`config.mk`:
```
export PLATFORM = asap7
export DESIGN_NAME = hamming_serial_rx
export DESIGN_NICKNAME = d
export VERILOG_FILES = /design/src/rtl/hamming_serial_rx.sv
export SDC_FILE = /design/constraint.sdc
export NUM_CORES = 1
export LEC_CHECK = 0
export BUFFER_PORTS_ARGS = -buffer_cell BUFx2_ASAP7_75t_R
export CAP_MARGIN = 20
export CORE_MARGIN = 2.5
export CORE_UTILIZATION = 30
export CORNER = TC
export DETAILED_ROUTE_END_ITERATION = 16
export SETUP_SLACK_MARGIN = 15.0
export SYNTH_ARGS = -nofsm -noshare
export SYNTH_HDL_FRONTEND = slang
export SYNTH_SLANG_ARGS = --single-unit
```
`constraint.sdc`:
```
# times in ps, capacitances in fF
create_clock -name clk -period 440 [get_ports clk]
set_input_delay 132 -clock clk [delete_from_list [all_inputs] [get_ports clk]]
set_output_delay 132 -clock clk [all_outputs]
set_load 5 [all_outputs]
```
`src/rtl/hamming_serial_rx.sv`:
```
// rtl/hamming_serial_rx.sv - 8N1-style serial receiver for 7-bit Hamming codewords
// Optional input synchronizer: define HAMMING_RX_SYNC_EN.
module hamming_serial_rx #(
    parameter int CLK_DIV = 16
) (
    input  logic       clk,
    input  logic       rst_n,
    input  logic       rx,
    output logic [6:0] code_out,
    output logic       code_valid,
    output logic       frame_err,
    output logic       busy
);

    localparam int CW = $clog2(CLK_DIV);
    localparam logic [CW-1:0] FULL_LAST = CW'(CLK_DIV - 1);
    localparam logic [CW-1:0] HALF_LAST = CW'(CLK_DIV / 2 - 1);

    typedef enum logic [2:0] {BREAK, IDLE, START, DATA, STOP} state_t;

    state_t        state, nextState;
    logic [CW-1:0] cnt, cntNext;
    logic [2:0]    idx, idxNext;
    logic [6:0]    shiftReg, shiftNext;
    logic [6:0]    codeNext;
    logic          validNext, errNext;
    logic          rxIn;

`ifdef HAMMING_RX_SYNC_EN
    logic [1:0] rxSync;

    // Resets to the idle level so reset release never looks like a start bit
    always_ff @(posedge clk or negedge rst_n) begin
        if (!rst_n) rxSync <= 2'b11;
        else        rxSync <= {rxSync[0], rx};
    end
    assign rxIn = rxSync[1];
`else
    assign rxIn = rx;
`endif

    always_ff @(posedge clk or negedge rst_n) begin
        if (!rst_n) begin
            state      <= BREAK;
            cnt        <= '0;
            idx        <= '0;
            shiftReg   <= '0;
            code_out   <= '0;
            code_valid <= 1'b0;
            frame_err  <= 1'b0;
        end else begin
            state      <= nextState;
            cnt        <= cntNext;
            idx        <= idxNext;
            shiftReg   <= shiftNext;
            code_out   <= codeNext;
            code_valid <= validNext;
            frame_err  <= errNext;
        end
    end

    always_comb begin
        nextState = state;
        cntNext   = cnt + 1'b1;
        idxNext   = idx;
        shiftNext = shiftReg;
        codeNext  = code_out;
        validNext = 1'b0;
        errNext   = 1'b0;
        case (state)
            BREAK: begin
                cntNext = '0;
                if (rxIn) nextState = IDLE;
            end
            IDLE: begin
                cntNext = '0;
                if (!rxIn) nextState = START;
            end
            START: begin
                if (cnt == HALF_LAST) begin
                    cntNext = '0;
                    if (rxIn) begin
                        nextState = IDLE;
                    end else begin
                        nextState = DATA;
                        idxNext   = '0;
                    end
                end
            end
            DATA: begin
                if (cnt == FULL_LAST) begin
                    cntNext        = '0;
                    shiftNext[idx] = rxIn;
                    idxNext        = idx + 3'd1;
                    if (idx == 3'd6) nextState = STOP;
                end
            end
            STOP: begin
                if (cnt == FULL_LAST) begin
                    cntNext = '0;
                    if (rxIn) begin
                        codeNext  = shiftReg;
                        validNext = 1'b1;
                        nextState = IDLE;
                    end else begin
                        errNext   = 1'b1;
                        nextState = BREAK;
                    end
                end
            end
            default: nextState = BREAK;
        endcase
    end

    assign busy = (state != IDLE);

endmodule

```
==> metrics.yaml, run 1 <==
p_int_mw: 0.102
post-route-period-util: 0.884
layout_common_cells: "26 x DFFASRHQNx1, 26 x TIEHIx1, 19 x INVx1"
overflow: 0
fin_nets: 170
drtPass1Iterations: 3
status: "finished clean"
dpl.hpwl_microns: 231
fill_cells: 313
vias: 1162
postCtsSetupBuffers: 0
hold_buffers: 0
cts_sinks: 26
track_usage: 0.0239
rrSetupSlack_ps: 139
grt_max_degree: 27
yosysWarnings: 1
place_ws_ps: 114
drt-vias-per-instance: 5.23
clkPwrFrac: 0.206
clock.fmax_ghz: 2.57
hold_violations: 0
die_h_microns: 13.0
start_util: 0.320
grt_pass1_wl_microns: 522
io-pin-count: 13
antenna_cells: 0
finalPower_mw: 0.172
num_rows: 28
core_area_sq_um: 59.6
drv_slew: 0
critPathKind: "flip-flop to output port"
clk_path_buf_depth: 2
die_w_microns: 13.0
setup_viol: 0
start_kind: "flip-flop"
grt_pass1_vias: 1084
maxCapViolCount: 0
place_inst: 218
h-tree-depth: 1
hp-class: "flip-flop to flip-flop"
arrival_ps: 257
cp-end-kind: "output port"
postLayoutCellArea_sq_um: 22.5
cellLeakagePower_nw: 15.2
fin_ws_ps: 50.9
ys_ff_latch: 26
ir_drop_uv: 1600
dieArea_sq_um: 168
yosysSeqAreaShare: 0.517
synth_top_cell_by_area: "DFFASRHQNx1"
path_max_fanout: 9
place_area_sq_um: 22.1
rsz0062_at_grt: "no"
power_density_nw_per_um2: 7650
fin_hold_ws_ps: 66.6
synth_cell_types: 24
seq_power_share: 0.402
routabilityCongestion: 0.484
postSynthAreaPerCell_sq_um: 0.145
route.detailed.drc: 0
setup-tns-final_ps: 0
cts_buffers: 3
synth_cells: 131
wl_per_cell_microns: 1.41
max_slew_margin: 0.594
area_growth_pct: 18.3
stdcell_count: 222
synth_top_cell_area_share: 0.517
swShare: 0.409
antenna_left: 0
power.switching_mw: 0.0706
tritoncts: "built"
synthTopCellsByArea: "DFFASRHQNx1 52%, OA21x2 9.1%, NAND2x1 8.3%"
tightest_slew_ps: 130
worstPathRequired_ps: 308
insertion_delay_ps: 51
port_buffers: 12
clock-root-buffer: "BUFx2"
synth.cell_area_sq_um: 19.1
drive_gt1_frac: 0.277
cts_resized: 0
comb_power_share: 0.392
fin_skew_ps: 4.90
routed_wirelength_microns: 314
clk_pin_slew_ps: 44
fin_util: 0.378
post-route-min-period_ps: 389
drtIter0Drc: 23
-- flip-flops by register name, summed over array words and instances (netlist names) --
register,count
cnt,4
code_out,7
code_valid,1
frame_err,1
idx,3
shiftReg,7
state,3
-- final cells by class --
cell class,count,area (sq um),area share
Sequential cell,26,9.86,0.437
Timing Repair Buffer,12,0.875,0.0388
Multi-Input combinational cell,79,7.81,0.347
Clock buffer,4,0.394,0.0175
Tie cell,26,1.14,0.0505
Inverter,19,0.831,0.0369
Tap cell,56,1.63,0.0724
-- Yosys cell counts --
| master | n |
|---|---|
| AO22x1 | 1 |
| AOI21x1 | 1 |
| OR4x1 | 7 |
| OA211x2 | 2 |
| OR3x1 | 5 |
| BUFx2 | 3 |
| OR2x2 | 4 |
| INVx1 | 19 |
| OAI21x1 | 3 |
| AO221x1 | 1 |
| AO32x1 | 1 |
| BUFx4f | 1 |
| DFFASRHQNx1 | 26 |
| NAND2x1 | 18 |
| NOR2x1 | 3 |
| XNOR2x2 | 1 |
| AND3x1 | 5 |
| XOR2x2 | 2 |
| AND2x2 | 4 |
| AO21x1 | 3 |
| OA21x2 | 17 |
| OR5x1 | 1 |
| BUFx3 | 2 |
| TIEHIx1 | 1 |
-- cell families (layout without fill, tap and decap cells) --
family / Yosys count / in the layout / synth area share
buffers and inverters: 25 / 35 / 0.0704
other: 1 / 26 / 0.00230
xor gates and xnor gates: 3 / 3 / 0.0252
DFF: 26 / 26 / 0.517
and+or+nand+nor: 47 / 47 / 0.223
AOI/OAI and AO/OA: 29 / 29 / 0.162
-- power by group through the flow --
stage	clock (mW)	combinational [mW]	sequential, mW
after floorplan	0	0.0708	0.0623
after global placement	0	0.0670	0.0710
after detailed placement	0	0.0674	0.0712
after CTS	0.0365	0.0676	0.0693
after global routing	0.0395	0.0711	0.0706
final	0.0356	0.0676	0.0693
-- critical path, stage by stage, from the launching register on --
cell	delay [ps]
DFFASRHQNx1	98
NAND2x1	47
OR2x2	31
BUFx2	28
-- metal layers --
layer | vias to the layer above | wire length, microns | global-route usage
M1 | 473 | - | -
M2 | 649 | 144 | 0.0581
M3 | 31 | 146 | 0.0423
M4 | 9 | 13 | 0.00548
M5 | 0 | 10 | 0.0112
M6 | 0 | 0 | 0
M7 | - | 0 | 0
-- final timing paths --
path,end,depth (start not counted),start
worst min register to register,code_out[4],2,shiftReg[4]
worst max-delay path,busy,3,state[1]
min in group asynchronous,code_out[0],1,rst_n
worst min-delay path,code_out[4],2,shiftReg[4]
worst max register to register,shiftReg[6],5,cnt[3]
max in group asynchronous,idx[1],1,rst_n
(Power assumes the default switching activity.)
==> run 2, diff against run 1 <==
Settings changed: CORE_ASPECT_RATIO set to 1.5, CORE_MARGIN 2.5 to not set.
==> run 2 against run 1 <==
  * Hold slack lost 0.52 ps
  * Worst setup slack gained 4.9 ps
  * Final area grew 1.0%
  * Critical path type unchanged
  * Final cell count grew 5.9%
==> metrics.yaml, run 2 (synthesis gave the netlist of run 1 again) <==
io-pin-count: 13
antenna_cells: 0
layout_common_cells: "26 x DFFASRHQNx1, 26 x TIEHIx1, 19 x INVx1"
post-route-min-period_ps: 384
h-tree-depth: 1
drtPass1Iterations: 3
drive_gt1_frac: 0.273
clock-root-buffer: "BUFx2"
area_growth_pct: 19.5
finalPower_mw: 0.163
rr_startpoint: "cnt[3]"
drt-vias-per-instance: 5.14
setup_viol: 0
antenna_left: 0
hold_violations: 0
path_max_fanout: 9
die_h_microns: 11.8
cts_buffers: 3
rrSetupSlack_ps: 136
ir_drop_uv: 1460
grt_pass1_wl_microns: 475
dieArea_sq_um: 100
hp-start: "shiftReg[4]"
hold_buffers: 0
maxCapViolCount: 0
worstPathRequired_ps: 308
worstHoldPathCells: 2
fin_nets: 170
power_density_nw_per_um2: 7170
cts_resized: 0
postCtsSetupBuffers: 0
routabilityCongestion: 0.487
cp-end-kind: "output port"
arrival_ps: 252
route.detailed.drc: 0
core_area_sq_um: 61.2
routed_wirelength_microns: 288
fin_skew_ps: 5.22
rsz0062_at_grt: "no"
wl_per_cell_microns: 1.23
overflow: 0
insertion_delay_ps: 50
top_regs: "code_out (7), shiftReg (7), cnt (4)"
r2r_end: "shiftReg[6]"
cts_sinks: 26
drtIter0Drc: 57
start_kind: "flip-flop"
clk_path_buf_depth: 2
status: "finished clean"
die_w_microns: 8.51
drv_slew: 0
clock.fmax_ghz: 2.60
critPathKind: "flip-flop to output port"
hold_end: "code_out[4]"
ff2ff_path_depth: 5
port_buffers: 12
cellLeakagePower_nw: 14.9
setup-tns-final_ps: 0
num_rows: 35
max_slew_margin: 0.615
post-route-period-util: 0.873
dpl.hpwl_microns: 211
tritoncts: "built"
tightest_slew_ps: 123
track_usage: 0.0379
vias: 1208
grt_max_degree: 27
grt_pass1_vias: 1076
clk_pin_slew_ps: 42
start_util: 0.311
hp-class: "flip-flop to flip-flop"
==> run 2: how the worst max path moves through the flow <==
stage / end / start / depth (start not counted)
2_1_floorplan: code_out[5] / rx / 6
3_3_place_gp: state[0] / rx / 6
3_5_place_dp: state[0] / rx / 6
4_1_cts: busy / state[1] / 3
5_1_grt: busy / state[1] / 3
6_report: busy / state[1] / 3
==> run 2: power breakdown <==
part | switching [mW] | leakage (nW) | internal, mW
clock | 0.0196 | 0.205 | 0.00718
sequential | 0.0148 | 3.77 | 0.0545
combinational | 0.0346 | 10.9 | 0.0327
total | 0.0690 | 14.9 | 0.0943
==> run 2: critical path: stages, from the launching register on <==
cell	delay (ps)
DFFASRHQNx1	98
NAND2x1	45
OR2x2	31
BUFx2	28
==> run 2: cell type report <==
cell class,count,area [sq um]
fillers,315,38.5
flip-flops and latches,26,9.86
multi-input cells,79,7.81
well taps,70,2.04
tie cells,26,1.14
repair buffers,12,0.875
inverters,19,0.831
clock buffers,3,0.219
==> run 2: routing by layer <==
metal / global-route usage / part of all wire / vias to the layer above / wire length [microns]
M4: 0.0121 / 0.090 / 5 / 26
M7: 0 / 0 / - / 0
M5: 0.0116 / 0.014 / 0 / 4
M2: 0.0901 / 0.41 / 683 / 117
M3: 0.0725 / 0.48 / 48 / 139
M1: - / - / 472 / -
M6: 0 / 0 / 0 / 0
==> run 2: metrics by stage <==
stage          cell area [sq um]  hold WS, ps   util  instances  setup WS, ps
4_1_cts                     22.8         66.9  0.372        235          55.5
2_1_floorplan               20.1         70.6      -        156           153
5_1_grt                     22.8         68.8  0.372        235          47.0
3_5_place_dp                22.6         72.2  0.368        232           112
6_report                    22.8         66.1  0.372        235          55.8
3_3_place_gp                22.6         72.3  0.368        232           114
==> run 3, diff against run 2 <==
Settings changed: CORE_ASPECT_RATIO 1.5 to 1.75, CTS_BUF_LIST set to BUFx8_ASAP7_75t_R, SETUP_SLACK_MARGIN 15.0 to not set.
==> run 3 against run 2 <==
  * Sequential cell count unchanged
  * Die area increased by 0.59%
  * Hold slack better by 5.1 ps
  * Maximum frequency grew 2.9%
==> metrics.yaml, run 3 (synthesis gave the netlist of run 1 again) <==
path_max_fanout: 9
post-route-min-period_ps: 373
drive_gt1_frac: 0.277
wl_per_cell_microns: 1.20
swShare: 0.393
critPathKind: "flip-flop to output port"
maxCapViolCount: 0
drv_slew: 0
setup-tns-final_ps: 0
top_regs: "code_out (7), shiftReg (7), cnt (4)"
ir_drop_uv: 1910
status: "finished clean"
hold_violations: 0
clk_pin_slew_ps: 18
overflow: 0
seq_power_share: 0.379
clock-root-buffer: "BUFx8"
rsz0062_at_grt: "no"
power.switching_mw: 0.0724
h-tree-depth: 1
cts_resized: 0
max_slew_margin: 0.618
cts_buffers: 3
setup_viol: 0
track_usage: 0.0380
num_rows: 38
die_h_microns: 12.5
drt-vias-per-instance: 4.97
start_util: 0.310
clock.fmax_ghz: 2.68
io-pin-count: 13
layout_common_cells: "26 x DFFASRHQNx1, 26 x TIEHIx1, 19 x INVx1"
comb_power_share: 0.368
tightest_slew_ps: 122
vias: 1203
clk_path_buf_depth: 2
hp-class: "flip-flop to flip-flop"
post-route-period-util: 0.848
start_kind: "flip-flop"
routabilityCongestion: 0.477
grt_pass1_vias: 1110
hold_buffers: 0
cts_sinks: 26
core_area_sq_um: 61.5
die_w_microns: 8.02
area_growth_pct: 22.4
antenna_left: 0
cellLeakagePower_nw: 15.5
tritoncts: "built"
dieArea_sq_um: 101
clkPwrFrac: 0.252
fin_skew_ps: 2.44
fill_cells: 349
grt_max_degree: 27
place_ws_ps: 114
dpl.hpwl_microns: 216
grt_pass1_wl_microns: 494
fin_nets: 170
fin_ws_ps: 66.8
port_buffers: 12
p_int_mw: 0.112
antenna_cells: 0
worstPathRequired_ps: 308
route.detailed.drc: 0
cp-end-kind: "output port"
drtPass1Iterations: 2
routed_wirelength_microns: 290
power_density_nw_per_um2: 7910
insertion_delay_ps: 46
arrival_ps: 241
postCtsSetupBuffers: 0
drtIter0Drc: 39
## run 3: cell count changes in the layout (fill, tap and decap cells not counted)
cell	previous run	this run
BUFx8	0	3
BUFx2	15	12
INVx3	0	1
## run 3: layout make-up
type,count,area (sq um),share of cell area
Clock inverter,1,0.0729,0.00313
Sequential cell,26,9.86,0.423
Tap cell,76,2.22,0.0950
Clock buffer,3,0.525,0.0225
Multi-Input combinational cell,79,7.81,0.335
Timing Repair Buffer,12,0.875,0.0375
Tie cell,26,1.14,0.0488
Inverter,19,0.831,0.0356
## run 3: path summary, 6_finish.rpt
kind                             start  slack, ps           to  cells after the start
max                           state[1]         67         busy                      3
min                        shiftReg[4]         71  code_out[4]                      2
max reg2reg                     cnt[3]        141  shiftReg[6]                      5
min reg2reg                shiftReg[4]         71  code_out[4]                      2
max in group asynchronous        rst_n        315     state[2]                      1
min in group asynchronous        rst_n        101  code_out[5]                      1
## run 3: critical path, stage by stage (launching register included)
cell and delay (ps):
DFFASRHQNx1 91, NAND2x1 45, OR2x2 31, BUFx2 28
## run 3: routing by layer
metal	wire, microns	track usage
M2	117	0.0792
M4	14	0.0105
M7	0	0
M5	6	0.0148
M6	0	0
M3	151	0.0806
## run 3: power by group through the flow
stage	Clock, mW	Sequential [mW]	Combinational (mW)
detailed placement	0	0.0713	0.0677
CTS	0.0472	0.0700	0.0678
floorplan	0	0.0623	0.0708
global route	0.0491	0.0711	0.0718
global placement	0	0.0708	0.0671
finish	0.0465	0.0700	0.0679
## run 3: per-stage QoR
step                cell area (sq um)  std cells  hold slack [ps]   util  power, mW
detailed placement               22.7        238             72.4  0.370      0.139
CTS                              23.3        242             71.9  0.379      0.185
finish                           23.3        242             71.2  0.379      0.184
global placement                 22.7        238             72.2  0.370      0.138
floorplan                        20.1        156             70.6      -      0.133
global route                     23.3        242             73.5  0.379      0.192
